**config.mk**
```make
export PLATFORM = asap7
export DESIGN_NAME = fft_unload
export DESIGN_NICKNAME = d
export VERILOG_FILES = /design/src/rtl/fft_unload.sv
export SDC_FILE = /design/constraint.sdc
export NUM_CORES = 1
export LEC_CHECK = 0
export ABC_AREA = 1
export BUFFER_PORTS_ARGS = -buffer_cell BUFx2_ASAP7_75t_R
export CAP_MARGIN = 20
export CORE_MARGIN = 1
export CORE_UTILIZATION = 54
export CORNER = BC
export DETAILED_ROUTE_END_ITERATION = 10
export PLACE_DENSITY = 0.78
export SLEW_MARGIN = 0
export SYNTH_ARGS = -nofsm -noshare
export SYNTH_HDL_FRONTEND = slang
export SYNTH_SLANG_ARGS = --single-unit
```
**constraint.sdc**
```tcl
# times in ps, capacitances in fF
create_clock -name clk -period 160 [get_ports clk]
set_input_delay 24 -clock clk [delete_from_list [all_inputs] [get_ports clk]]
set_output_delay 24 -clock clk [all_outputs]
set_load 1 [all_outputs]
```
**src/rtl/fft_unload.sv**
```systemverilog
// Ping-pong unload buffer: takes 8-point bit-reversed FFT frames in parallel and emits them serially in natural order.
// Optional FFT_UNLOAD_SCALE_EN divides each output sample by 8 (arithmetic shift right 3).
module fft_unload #(
  parameter int N = 4
) (
  input  logic              clk,
  input  logic              rst,
  input  logic [2**N-1:0]   xr0,
  input  logic [2**N-1:0]   xr1,
  input  logic [2**N-1:0]   xr2,
  input  logic [2**N-1:0]   xr3,
  input  logic [2**N-1:0]   xr4,
  input  logic [2**N-1:0]   xr5,
  input  logic [2**N-1:0]   xr6,
  input  logic [2**N-1:0]   xr7,
  input  logic [2**N-1:0]   xi0,
  input  logic [2**N-1:0]   xi1,
  input  logic [2**N-1:0]   xi2,
  input  logic [2**N-1:0]   xi3,
  input  logic [2**N-1:0]   xi4,
  input  logic [2**N-1:0]   xi5,
  input  logic [2**N-1:0]   xi6,
  input  logic [2**N-1:0]   xi7,
  input  logic              in_valid,
  output logic              in_ready,
  output logic [2**N-1:0]   out_re,
  output logic [2**N-1:0]   out_im,
  output logic [2:0]        out_idx,
  output logic              out_last,
  output logic              out_valid,
  input  logic              out_ready
);

  localparam int W = 2**N;

  logic [W-1:0] in_re [8];
  logic [W-1:0] in_im [8];

  logic [W-1:0] re_q [2][8];
  logic [W-1:0] re_d [2][8];
  logic [W-1:0] im_q [2][8];
  logic [W-1:0] im_d [2][8];
  logic [1:0]   full_q, full_d;
  logic         wptr_q, wptr_d;
  logic         rptr_q, rptr_d;
  logic [2:0]   cnt_q, cnt_d;
  logic         in_ready_q, in_ready_d;

  logic         accept, rd_hs, rd_done;
  logic [2:0]   rd_loc;
  logic [W-1:0] raw_re, raw_im;

  always_comb begin
    in_re[0] = xr0; in_re[1] = xr1; in_re[2] = xr2; in_re[3] = xr3;
    in_re[4] = xr4; in_re[5] = xr5; in_re[6] = xr6; in_re[7] = xr7;
    in_im[0] = xi0; in_im[1] = xi1; in_im[2] = xi2; in_im[3] = xi3;
    in_im[4] = xi4; in_im[5] = xi5; in_im[6] = xi6; in_im[7] = xi7;
  end

  assign out_valid = full_q[rptr_q];
  assign accept    = in_valid & in_ready_q;
  assign rd_hs     = out_valid & out_ready;
  assign rd_done   = rd_hs & (cnt_q == 3'd7);

  always_comb begin
    re_d       = re_q;
    im_d       = im_q;
    full_d     = full_q;
    wptr_d     = wptr_q;
    rptr_d     = rptr_q;
    cnt_d      = cnt_q;
    in_ready_d = 1'b0;

    if (accept) begin
      for (int k = 0; k < 8; k++) begin
        re_d[wptr_q][k] = in_re[k];
        im_d[wptr_q][k] = in_im[k];
      end
      wptr_d = ~wptr_q;
    end

    if (rd_hs) begin
      cnt_d = cnt_q + 3'd1;
    end

    // Accept needs an empty write bank and a final read needs a full read bank,
    // so the two updates always target different banks.
    if (rd_done) begin
      full_d[rptr_q] = 1'b0;
      rptr_d         = ~rptr_q;
    end
    if (accept) begin
      full_d[wptr_q] = 1'b1;
    end

    in_ready_d = ~full_d[wptr_d];
  end

  always_ff @(posedge clk or negedge rst) begin
    if (!rst) begin
      for (int b = 0; b < 2; b++) begin
        for (int k = 0; k < 8; k++) begin
          re_q[b][k] <= '0;
          im_q[b][k] <= '0;
        end
      end
      full_q     <= 2'b00;
      wptr_q     <= 1'b0;
      rptr_q     <= 1'b0;
      cnt_q      <= 3'd0;
      in_ready_q <= 1'b0;
    end else begin
      re_q       <= re_d;
      im_q       <= im_d;
      full_q     <= full_d;
      wptr_q     <= wptr_d;
      rptr_q     <= rptr_d;
      cnt_q      <= cnt_d;
      in_ready_q <= in_ready_d;
    end
  end

  // Stored frame is in bit-reversed order; reading bitrev(cnt) restores natural order.
  assign rd_loc = {cnt_q[0], cnt_q[1], cnt_q[2]};
  assign raw_re = re_q[rptr_q][rd_loc];
  assign raw_im = im_q[rptr_q][rd_loc];

`ifdef FFT_UNLOAD_SCALE_EN
  assign out_re = $signed(raw_re) >>> 3;
  assign out_im = $signed(raw_im) >>> 3;
`else
  assign out_re = raw_re;
  assign out_im = raw_im;
`endif

  assign in_ready = in_ready_q;
  assign out_idx  = cnt_q;
  assign out_last = out_valid & (cnt_q == 3'd7);

endmodule

```
Word level (Yosys, flattened, before mapping)
Cells that the tools add are included.
{"block": "totals", "register_bits": 520, "latchBits": 0, "ram_bits": 0, "romBits": 0, "input_bits": 260, "out_inout_bits": 38, "elab_cells": 119, "n_memories": 0}
{"block": "op_classes", "add_sub_neg": 1, "multipliers": 0, "n_div": 0, "n_lt_le_gt_ge": 9, "n_eq_ne": 1, "shift": 0, "mux": 55, "n_bitwise": 13, "n_reduce_logical": 3}
{"op": "$bwmux W256", "count": 16}
{"op": "$demux W128 S1", "count": 8}
{"op": "$mux W128", "count": 7}
{"op": "$mux W112", "count": 1}
{"op": "$bmux W16 S3", "count": 2}
{"op": "$mux W96", "count": 1}
{"op": "$mux W16", "count": 5}
{"op": "$mux W80", "count": 1}
{"op": "$mux W64", "count": 1}
{"op": "$mux W48", "count": 1}
{"op": "$mux W32", "count": 1}
{"op": "$mux W1", "count": 7}
{"op": "$lt A1 B2 Y1 const B", "count": 3}
{"op": "$and A1 B1 Y1", "count": 4}
{"op": "$ge A2 B2 Y1 const B", "count": 2}
{"op": "$ge A4 B4 Y1 const B", "count": 1}
{"op": "$mux W2", "count": 2}
{"op": "$not A1 Y2", "count": 2}
{"op": "$not A3 Y4", "count": 1}
{"op": "$add A3 B1 Y3 const B", "count": 1}
{"op": "$eq A3 B3 Y1 const B", "count": 1}
{"op": "$logic_and A1 B1 Y1", "count": 3}
{"op": "$not A1 Y1", "count": 3}
{"op": "$and A2 B2 Y2", "count": 1}
{"op": "5 further kinds", "count": 7}

Logic depth before layout (Yosys ltp)
Gate-level depths: netlist (run 1).
{"block": "logic_depth", "word_depth": 13, "ltp_mapped": 9, "depth_no_buf": 6}

Worst setup path before layout (run 1)
No wires, ideal clock.
{"block": "synth_path", "kind": "reg2out", "startpoint": "reg rptr_q", "endpoint": "out out_im[0]", "arrival_time_ps": 157.9, "required_ps": 136.0, "setup_slack_ps": -21.9, "stages_incl_launch_ff": 10, "n_path_buf": 3, "cell_sequence": "DFFASRHQNx1 -> BUFx4f -> INVx3 -> BUFx3 -> BUFx3 -> NOR2x1 -> OAI21x1 -> AOI21x1 -> NOR2x1 -> OAI21x1"}
{"block": "synth_via", "elab_chain_cells": 7}
{"element": "start: declaration", "line_no": "45", "text": "logic rptr_q, rptr_d;"}
{"element": "start signal: assignment", "line_no": "117", "text": "rptr_q <= rptr_d;"}
{"element": "$not A1 Y2 (implied by the code)", "line_no": "126", "text": "assign raw_im = im_q[rptr_q][rd_loc];"}
{"element": "$mux W128 (implied by the code) (3 in series)", "line_no": "126"}
{"element": "$bmux W16 S3", "line_no": "126"}
{"element": "$mux W16 (implied by the code) (2 in series)", "line_no": "126"}
{"element": "end: declaration", "line_no": "27", "text": "output logic [2**N-1:0] out_im,"}
No other way between the ends. The select of a mux whose other input is x is not followed.

Final worst setup path (run 1)
{"block": "layout_path", "startpoint": "reg rptr_q", "endpoint": "out out_im[4]"}
The elaborated chain is that of the path after synthesis.

==> flow_metrics.env, run 1 <==
export IMPL_path_max_fanout=22
export IMPL_dpl_cell_area_um2=488
export IMPL_hold_viol_final=0
export IMPL_synthSimpleGateAreaFrac_pct=20.6
export IMPL_clock_path_buffers=3
export IMPL_drc=0
export IMPL_rr_startpoint="rptr_q"
export IMPL_power_leakage_nw=302
export IMPL_synthCells=2691
export IMPL_synthAdderAreaFrac_pct=0
export IMPL_seq_power_share_pct=32.2
export IMPL_period_share_pct=194
export IMPL_drt_iter0_drc=932
export IMPL_violations="setup timing"
export IMPL_cpMaxStageDelayCell="DFFASRHQNx1"
export IMPL_fin_util_pct=79.8
export IMPL_dr_pass1_iters=5
export IMPL_cp_top_family="buffers and inverters"
export IMPL_die_area_um2=858
export IMPL_finalWorstSetupSlack_ps=-150
export IMPL_gr_total_overflow=0
export IMPL_nets=5003
export IMPL_synthXorXnorAreaFrac_pct=0.160
export IMPL_wirelength_mm=12.7
export IMPL_postLayoutCellArea_um2=586
export IMPL_synth_cell_types=26
export IMPL_synth_compound_area_share_pct=25.1
export IMPL_skew_ps=11.5
export IMPL_slowest_delay_ps=47
export IMPL_ant_nets=0
export IMPL_gp_congestion=0.606
export IMPL_io_pins=298
export IMPL_areaGrowthSynthToFinish_pct=45.8
export IMPL_grt_first_pass_wirelength_mm=17.8
export IMPL_synth_comb_area_leader="compound AO/OA/AOI/OAI gates"
export IMPL_syn_area_um2=402
export IMPL_setup_viol=557
export IMPL_vdd_drop_max_mv=34.4
export IMPL_path_class="flop to output port"
export IMPL_tightest_slew_ps=120
export IMPL_p_int_mw=19.8
export IMPL_chipWidth_um=29.3
export IMPL_drv_cap=0
export IMPL_cts_tree="done"
export IMPL_synth_avg_cell_area_um2=0.149
export IMPL_crit_arrival_ps=286
export IMPL_crit_buf_inv=3
export IMPL_drive_above_1_share_pct=45.9
export IMPL_grt_max_degree=99
export IMPL_grt_pass1_vias=31926
export IMPL_cts_root_buf="BUFx8"
export IMPL_min_from="xi7[15]"
export IMPL_cp_cell_sequence="BUFx3, BUFx6f, NOR2x1, OAI21x1, AOI21x1, NOR2x1, OAI21x1, BUFx2"
export IMPL_yosysWarnings=1
export IMPL_die_h_um=29.3
export IMPL_swShare_pct=41.8
export IMPL_timing_rr_end="out_idx[1]"
export IMPL_insertion_delay_ps=82
export IMPL_comb_power_share_pct=57.0
export IMPL_cts_buffers=27
export IMPL_start_util_pct=54.7
export IMPL_slew_headroom_pct=62.4
export IMPL_core_rowCount=100
export IMPL_crit_path_start_kind="flop"
export IMPL_switchingPower_mw=14.2
export IMPL_rsz0062_at_grt="true"
export IMPL_grt_use_total_pct=16.2
export IMPL_path_clk_slew_ps=19
export IMPL_num_vias=35766
export IMPL_fmaxAchievable_mhz=3230
export IMPL_power_share_clock_pct=10.7
export IMPL_cp_required_ps=136
export IMPL_core_area_um2=735
export IMPL_holdCritPathClass="input pin to flop"
export IMPL_p_per_area_nw_per_um2=57900
export IMPL_diodes=0
export IMPL_fin_crit_ps=310
export IMPL_place_hpwl_mm=7.84
export IMPL_rrSetupSlack_ps=-54
export IMPL_ys_ff_latch=520
export IMPL_crit_path_end_kind="output port"
export IMPL_hold_path_endpoint="im_q[143]"
export IMPL_avgRoutedWirePerCell_um=2.52
export IMPL_htreeDepth=1
export IMPL_ys_seq_area_share_pct=49.0
export IMPL_cts_sinks=520
export IMPL_drv_slew=0
export IMPL_outcome="finished, violations left"
export IMPL_dp_worst_setup_slack_ps=-60.5
export IMPL_worstSetupStartpoint="rptr_q"
export IMPL_routed_via_density=7.13
export IMPL_holdPathStages=6
export IMPL_io_buffers=297
export IMPL_r2r_cells=8
-- worst min-delay path, cell delays in order --
cell	delay, ps
BUFx2	11
BUFx2	12
BUFx2	12
BUFx2	12
BUFx2	13
AO21x1	14
-- layout by cell type (no fill, tap or decap), types with 6 or more instances in the layout --
master,n
BUFx2,1341
AO21x1,608
DFFASRHQNx1,520
TIEHIx1,520
NOR2x1,407
NOR2x2,302
BUFx3,237
OAI21x1,194
AOI21x1,161
NAND2x1,132
BUFx6f,98
AND2x2,92
AOI211x1,32
BUFx16f,28
BUFx12f,20
BUFx10,13
AND2x4,6
BUFx8,6
INVx3,6
-- registers in the layout, summed over array words and instances, names as in the netlist --
name,count
in_ready,1
wptr_q,1
full_q,2
rptr_q,1
re_q,256
out_idx,3
im_q,256
-- final cells by class --
type / count / area, um^2
multi-input combinational: 1947 / 202
clock inverter: 13 / 1.40
sequential: 520 / 197
inverter: 8 / 0.598
tap: 251 / 7.32
clock buffer: 37 / 9.96
tie: 520 / 22.7
fill: 2780 / 149
timing repair buffer: 1719 / 144
-- power by group through the flow --
stage | sequential, mW | clock, mW | combinational [mW]
2_1_floorplan | 11.0 | 0 | 14.2
3_3_place_gp | 10.9 | 0 | 17.5
3_5_place_dp | 10.9 | 0 | 17.7
4_1_cts | 10.8 | 3.60 | 18.5
5_1_grt | 11.0 | 3.74 | 20.0
6_report | 10.9 | 3.64 | 19.3
-- worst max-delay path by stage --
| stage | to | slack, ps | cells after the start |
|---|---|---|---|
| after CTS | out_im[4] | -142 | 8 |
| final | out_im[4] | -150 | 8 |
| after detailed placement | out_re[12] | -61 | 9 |
| after global placement | out_re[12] | -59 | 9 |
| after global routing | out_im[4] | -160 | 8 |
| after floorplan | out_im[6] | -10 | 9 |
-- kinds of logic (layout without fill, tap and decap cells) --
logic type	Yosys count	in the layout
AND/OR/NAND/NOR	945	945
flip-flops	520	520
buffers and inverters	223	1777
AO/OA/AOI/OAI	998	998
other	1	520
XOR/XNOR	4	4
-- synthesized netlist by cell type --
library cell  instances  share of area [%]
AO31x2                2               0.12
AOI21x1             161                4.7
XOR2x2                4               0.16
INVx2                 3              0.044
INVx1                 4              0.044
BUFx3                47                1.0
BUFx5                 2              0.058
OR2x2                 1              0.022
NOR2x2                2              0.073
DFFASRHQNx1         520                 49
INVx3                 1              0.018
OA21x2                1              0.025
BUFx4                 1              0.025
AOI211x1             32                1.4
AND2x2               98                2.1
AO21x1              608                 13
TIEHIx1               1              0.011
BUFx6f               46                1.7
NOR3x1                1              0.040
NOR2x1              707                 15
NAND3x1               1              0.040
NAND2x2               1              0.036
BUFx2               112                2.0
BUFx4f                7               0.20
NAND2x1             134                2.9
OAI21x1             194                5.6
-- routing by layer --
layer  routed length (um)  vias to the layer above  GRT usage [%]
M7                      0                        -              0
M6                      4                        0              0
M5                    563                        2           3.92
M4                   1840                      448           3.87
M3                   6800                     3487           35.8
M2                   3450                    19344           35.5
M1                      -                    12485              -
-- through the flow --
step | hold slack, ps | setup TNS, ps | instances | total power [mW]
final | 2.74 | -20823 | 5015 | 33.9
after global routing | 1.64 | -23543 | 5015 | 34.7
after CTS | -41.2 | -17465 | 4724 | 32.9
after detailed placement | 30.5 | -11849 | 3883 | 28.7
after global placement | 30.2 | -11804 | 3883 | 28.4
after floorplan | 7.10 | -3557 | 3210 | 25.2
-- what timing repair did --
| action | CTS | global route |
|---|---|---|
| hold buffers | 788 | 266 |
| hold endpoints to repair | 945 | 162 |
| pin swaps | 11 | 20 |
| endpoints found under the setup margin | 557 | 557 |
| resized for setup | 67 | 59 |
| setup buffers | 3 | 20 |
| gates cloned | 0 | 5 |
No activity file was read; power rests on OpenSTA's default activity.
==> run 2, diff against run 1 <==
--- a/config.mk
+++ b/config.mk
@@ -9,10 +9,11 @@
 export BUFFER_PORTS_ARGS = -buffer_cell BUFx2_ASAP7_75t_R
 export CAP_MARGIN = 20
 export CORE_MARGIN = 1
-export CORE_UTILIZATION = 54
+export CORE_UTILIZATION = 56
 export CORNER = BC
+export CTS_BUF_LIST = BUFx8_ASAP7_75t_R
 export DETAILED_ROUTE_END_ITERATION = 10
-export PLACE_DENSITY = 0.78
+export PLACE_DENSITY = 0.81
 export SLEW_MARGIN = 0
 export SYNTH_ARGS = -nofsm -noshare
 export SYNTH_HDL_FRONTEND = slang
==> run 2 against run 1 <==
Effect of this change: first-iteration DRC count is 12% lower; non-clock buffer count down 77; critical path depth rose by 1; clock skew fell by 7.3 ps; sequential share of layout area decreased by 0.83 points; setup slack gained 8.1 ps; via count rose by 4.1%; wire length rose by 11%; the flow still finishes with violations (setup timing); critical path type unchanged; clock power grew 21%; final area grew 2.5%; sequential power about the same.
==> flow_metrics.env, run 2 (synthesis results as in run 1) <==
export IMPL_outcome="finished, violations left"
export IMPL_violations="setup timing"
export IMPL_start_util_pct=56.9
export IMPL_gp_congestion=0.618
export IMPL_tightest_slew_ps=123
export IMPL_cts_sinks=520
export IMPL_p_per_area_nw_per_um2=60200
export IMPL_period_share_pct=189
export IMPL_multi_input_area_um2=205
export IMPL_insertion_delay_ps=70
export IMPL_cts_tree="done"
export IMPL_grt_use_total_pct=18.4
export IMPL_drv_slew=0
export IMPL_num_vias=37234
export IMPL_holdWs_ps=3.16
export IMPL_crit_arrival_ps=278
export IMPL_path_clk_slew_ps=14
export IMPL_rr_startpoint="rptr_q"
export IMPL_nets=4960
export IMPL_final_cell_mix="1177 x BUFx2, 608 x AO21x1, 520 x DFFASRHQNx1, 520 x TIEHIx1, 355 x NOR2x2"
export IMPL_power_leakage_nw=324
export IMPL_holdCritPathClass="input pin to asynchronous set/reset pin"
export IMPL_grt_first_pass_wirelength_mm=19.2
export IMPL_cp_required_ps=136
export IMPL_final_common_cell="BUFx2"
export IMPL_dr_pass1_iters=4
export IMPL_io_buffers=297
export IMPL_grt_pass1_vias=33290
export IMPL_seqCellArea_um2=197
export IMPL_postLayoutCellArea_um2=601
export IMPL_cts_root_buf="BUFx8"
export IMPL_hold_viol_final=0
export IMPL_crit_path_end_kind="output port"
export IMPL_setup_viol=557
export IMPL_fillers=2241
export IMPL_ant_nets=0
export IMPL_htreeDepth=2
export IMPL_chipWidth_um=28.8
export IMPL_worstSetupStartpoint="rptr_q"
export IMPL_place_hpwl_mm=8.05
export IMPL_drv_cap=0
export IMPL_slew_headroom_pct=61.5
export IMPL_clock_path_buffers=3
export IMPL_cts_buffers=60
export IMPL_avgRoutedWirePerCell_um=2.82
export IMPL_drive_above_1_share_pct=46.6
export IMPL_path_class="flop to output port"
export IMPL_rsz0062_at_grt="true"
export IMPL_drt_iter0_drc=823
export IMPL_areaGrowthSynthToFinish_pct=49.4
export IMPL_vdd_drop_max_mv=27.5
export IMPL_finalWorstSetupSlack_ps=-142
export IMPL_grt_max_degree=56
export IMPL_core_rowCount=98
export IMPL_die_h_um=28.8
export IMPL_drc=0
export IMPL_crit_path_start_kind="flop"
export IMPL_fin_crit_ps=302
export IMPL_path_max_fanout=8
export IMPL_diodes=0
export IMPL_fmaxAchievable_mhz=3310
export IMPL_skew_ps=4.17
export IMPL_gr_total_overflow=0
export IMPL_die_area_um2=829
export IMPL_wirelength_mm=14.1
export IMPL_routed_via_density=7.46
export IMPL_core_area_um2=707
export IMPL_dpl_cell_area_um2=491
export IMPL_io_pins=298
-- run 2: cell count changes in the layout (fill, tap and decap cells not counted), moves of 10 or more --
| cell | previous run | this run |
|---|---|---|
| INVx1 | 2 | 13 |
| BUFx4 | 0 | 13 |
| BUFx8 | 6 | 89 |
| BUFx16f | 28 | 2 |
| NOR2x2 | 302 | 355 |
| BUFx4f | 3 | 18 |
| BUFx2 | 1341 | 1177 |
| BUFx12f | 20 | 90 |
| NOR2x1 | 407 | 354 |
| BUFx10 | 13 | 3 |
-- run 2: final timing paths --
kind / endpoint / slack, ps / cells past startpoint
max in group asynchronous: im_q[136] / 70 / 6
hold reg to reg: im_q[246] / 52 / 2
setup reg to reg: out_idx[1] / -67 / 7
min in group clk: im_q[54] / 4 / 5
setup / recovery: out_im[7] / -142 / 9
hold / removal: re_q[155] / 3 / 4
-- run 2: layout make-up --
cell class / count / share of cell area (%)
clock buffer: 88 / 2.56
clock inverter: 18 / 0.163
inverter: 8 / 0.109
multi-input combinational: 1947 / 34.2
sequential: 520 / 32.8
tap: 246 / 1.19
tie: 520 / 3.78
timing repair buffer: 1642 / 25.2
timing repair inverter: 1 / 0.0170
-- run 2: per-layer routing --
| layer | GRT usage [%] | routed length (um) |
|---|---|---|
| M2 | 38.4 | 3560 |
| M3 | 40.9 | 7540 |
| M4 | 5.17 | 2250 |
| M5 | 5.15 | 690 |
| M6 | 0 | 10 |
| M7 | 0 | 0 |
-- run 2: through the flow --
step,instances,setup WS (ps),setup TNS (ps),power [mW],utilization (%)
final,4990,-142,-20809,36.2,85.0
after global routing,4990,-148,-22889,36.8,85.0
after CTS,4855,-133,-15759,34.4,82.2
after detailed placement,3902,-56.7,-10162,28.8,69.5
after global placement,3902,-55.3,-9122,28.5,69.5
after floorplan,3210,-10.2,-3557,25.2,-
-- run 2: what timing repair did --
item | 4_1_cts | 5_1_grt
resized for setup | 182 | 172
hold buffers | 810 | 86
hold endpoints to repair | 853 | 73
endpoints found under the setup margin | 556 | 557
setup buffers | 13 | 25
cloned | 25 | 26
pin swaps | 17 | 46
-- run 2: where the power goes --
| group | internal (mW) | total [mW] | leakage, nW | switching [mW] |
|---|---|---|---|---|
| sequential | 8.49 | 11.1 | 60.0 | 2.66 |
| combinational | 10.2 | 20.6 | 250 | 10.4 |
| clock | 2.50 | 4.39 | 13.9 | 1.89 |
| total | 21.2 | 36.2 | 324 | 15.0 |
-- run 2: critical path, cell delays in order, from the launching register on --
cell and delay [ps]:
DFFASRHQNx1 46, BUFx6f 23, BUFx12f 16, BUFx6f 20
NOR2x1 13, OAI21x1 13, AOI21x1 11, NOR2x1 21
OAI21x1 15, BUFx2 18
==> run 3, diff against run 2 <==
--- a/config.mk
+++ b/config.mk
@@ -8,12 +8,12 @@
 export ABC_AREA = 1
 export BUFFER_PORTS_ARGS = -buffer_cell BUFx2_ASAP7_75t_R
 export CAP_MARGIN = 20
+export CORE_ASPECT_RATIO = 1.5
 export CORE_MARGIN = 1
-export CORE_UTILIZATION = 56
+export CORE_UTILIZATION = 54
 export CORNER = BC
-export CTS_BUF_LIST = BUFx8_ASAP7_75t_R
 export DETAILED_ROUTE_END_ITERATION = 10
-export PLACE_DENSITY = 0.81
+export PLACE_DENSITY = 0.78
 export SLEW_MARGIN = 0
 export SYNTH_ARGS = -nofsm -noshare
 export SYNTH_HDL_FRONTEND = slang
==> run 3 against run 2 <==
Effect of this change: the flow still finishes with violations (setup timing); via count increased by 5.3%; largest power group unchanged; sequential share of layout area decreased by 1.6 points; setup slack got worse by 14 ps; power increased by 3.0%; hold slack got worse by 1.4 ps; fmax decreased by 4.4%; critical path depth decreased by 1; global-route usage decreased by 1.3 points.
==> flow_metrics.env, run 3 (synthesis results as in run 1) <==
export IMPL_crit_path_start_kind="flop"
export IMPL_nets=5146
export IMPL_r2r_cells=10
export IMPL_worstSetupStartpoint="rptr_q"
export IMPL_finalWorstSetupSlack_ps=-156
export IMPL_rsz0062_at_grt="true"
export IMPL_grt_pass1_vias=32261
export IMPL_gr_total_overflow=0
export IMPL_gp_congestion=0.630
export IMPL_tightest_slew_ps=129
export IMPL_grt_max_degree=66
export IMPL_grt_use_total_pct=17.0
export IMPL_die_area_um2=860
export IMPL_violations="setup timing"
export IMPL_dr_pass1_iters=4
export IMPL_io_buffers=297
export IMPL_final_common_cell="BUFx2"
export IMPL_swShare_pct=42.3
export IMPL_io_pins=298
export IMPL_crit_path_end_kind="output port"
export IMPL_drt_iter0_drc=864
export IMPL_comb_power_share_pct=59.8
export IMPL_holdWs_ps=1.76
export IMPL_cts_sinks=520
export IMPL_place_hpwl_mm=8.00
export IMPL_power_mw=37.2
export IMPL_fin_util_pct=85.6
export IMPL_slew_headroom_pct=59.7
export IMPL_cp_endpoint="out_im[7]"
export IMPL_core_rowCount=123
export IMPL_routed_via_density=7.61
export IMPL_p_per_area_nw_per_um2=58900
export IMPL_insertion_delay_ps=81
export IMPL_areaGrowthSynthToFinish_pct=57.3
export IMPL_htreeDepth=1
export IMPL_core_area_um2=739
export IMPL_finalSetupTns_ps=-28069
export IMPL_cts_tree="done"
export IMPL_skew_ps=11.9
export IMPL_cp_required_ps=136
export IMPL_power_leakage_nw=359
export IMPL_setup_viol=557
export IMPL_dr_wl_m3_mm=8.63
export IMPL_wirelength_mm=15.6
export IMPL_cts_buffers=26
export IMPL_fmaxAchievable_mhz=3170
export IMPL_holdCritPathClass="input pin to flop"
export IMPL_fin_crit_ps=316
export IMPL_num_vias=39210
export IMPL_clock_path_buffers=3
export IMPL_p_int_mw=21.5
export IMPL_top_layer="M7"
export IMPL_ant_nets=0
export IMPL_vdd_drop_max_mv=20.3
export IMPL_seq_power_share_pct=30.5
export IMPL_path_max_fanout=42
export IMPL_die_h_um=35.4
export IMPL_avgRoutedWirePerCell_um=3.03
export IMPL_final_cell_mix="1307 x BUFx2, 608 x AO21x1, 520 x DFFASRHQNx1, 520 x TIEHIx1, 474 x NOR2x2"
export IMPL_drv_slew=0
export IMPL_chipWidth_um=24.3
export IMPL_drive_above_1_share_pct=51.0
export IMPL_outcome="finished, violations left"
export IMPL_period_share_pct=197
export IMPL_dp_worst_setup_slack_ps=-62.2
export IMPL_rr_startpoint="in_ready"
export IMPL_cts_root_buf="BUFx8"
export IMPL_crit_arrival_ps=292
export IMPL_path_class="flop to output port"
export IMPL_rrSetupSlack_ps=-61
export IMPL_drv_cap=0
export IMPL_grt_first_pass_wirelength_mm=18.5
export IMPL_wl_m2_mm=3.76
export IMPL_diodes=0
export IMPL_start_util_pct=54.4
export IMPL_hold_viol_final=0
export IMPL_drc=0
export IMPL_min_from="xr7[1]"
export IMPL_routed_wl_m4_mm=2.36
export IMPL_path_clk_slew_ps=16
export IMPL_timing_rr_end="im_q[91]"
export IMPL_switchingPower_mw=15.8
export IMPL_power_share_clock_pct=9.8
run 3: layer usage:
metal / vias up / GRT usage (%)
M1: 12770 / -
M2: 21035 / 35.9
M6: 2 / 0
M7: - / 0.0512
M4: 623 / 3.32
M3: 4772 / 39.9
M5: 8 / 3.33
run 3: worst min-delay path by stage:
stage	endpoint	slack (ps)	depth (start not counted)
global placement	im_q[76]	28	1
finish	re_q[129]	2	5
global route	re_q[129]	-0.1	5
CTS	re_q[61]	-40	2
floorplan	full_q[0]	7	0
detailed placement	im_q[76]	28	1
run 3: power groups by stage:
stage | Sequential (mW) | Clock (mW) | Combinational (mW)
detailed placement | 11.0 | 0 | 17.6
CTS | 10.9 | 3.54 | 18.9
global route | 11.4 | 3.70 | 22.7
floorplan | 11.0 | 0 | 14.2
finish | 11.3 | 3.64 | 22.3
global placement | 10.9 | 0 | 17.4
run 3: timing repair:
item | 4_1_cts | 5_1_grt
pin swaps | 48 | 114
gates resized for setup | 176 | 561
hold endpoints to repair | 875 | 142
hold buffers | 795 | 236
endpoints found under the setup margin | 556 | 557
setup buffers | 25 | 64
gates cloned | 26 | 90
run 3: worst max-delay path, stage by stage (launching register included):
cell,delay (ps)
DFFASRHQNx1,49
BUFx6f,26
INVx8,14
BUFx12f,20
AO21x1,27
AOI21x1,13
NOR2x1,13
OAI21x1,14
BUFx3,16
run 3: stage by stage:
| step | area, um^2 | instances |
|---|---|---|
| floorplan | 452 | 3210 |
| global placement | 487 | 3875 |
| detailed placement | 487 | 3875 |
| CTS | 570 | 4767 |
| global route | 633 | 5151 |
| finish | 633 | 5151 |
run 3: layout make-up:
class                      count  area, um^2
tap                          246        7.17
clock inverter                11        1.28
inverter                       8       0.685
clock buffer                  36        9.72
sequential                   520         197
multi-input combinational   1948         213
tie                          520        22.7
timing repair buffer        1860         181
timing repair inverter         2       0.248
fill                        2105         106
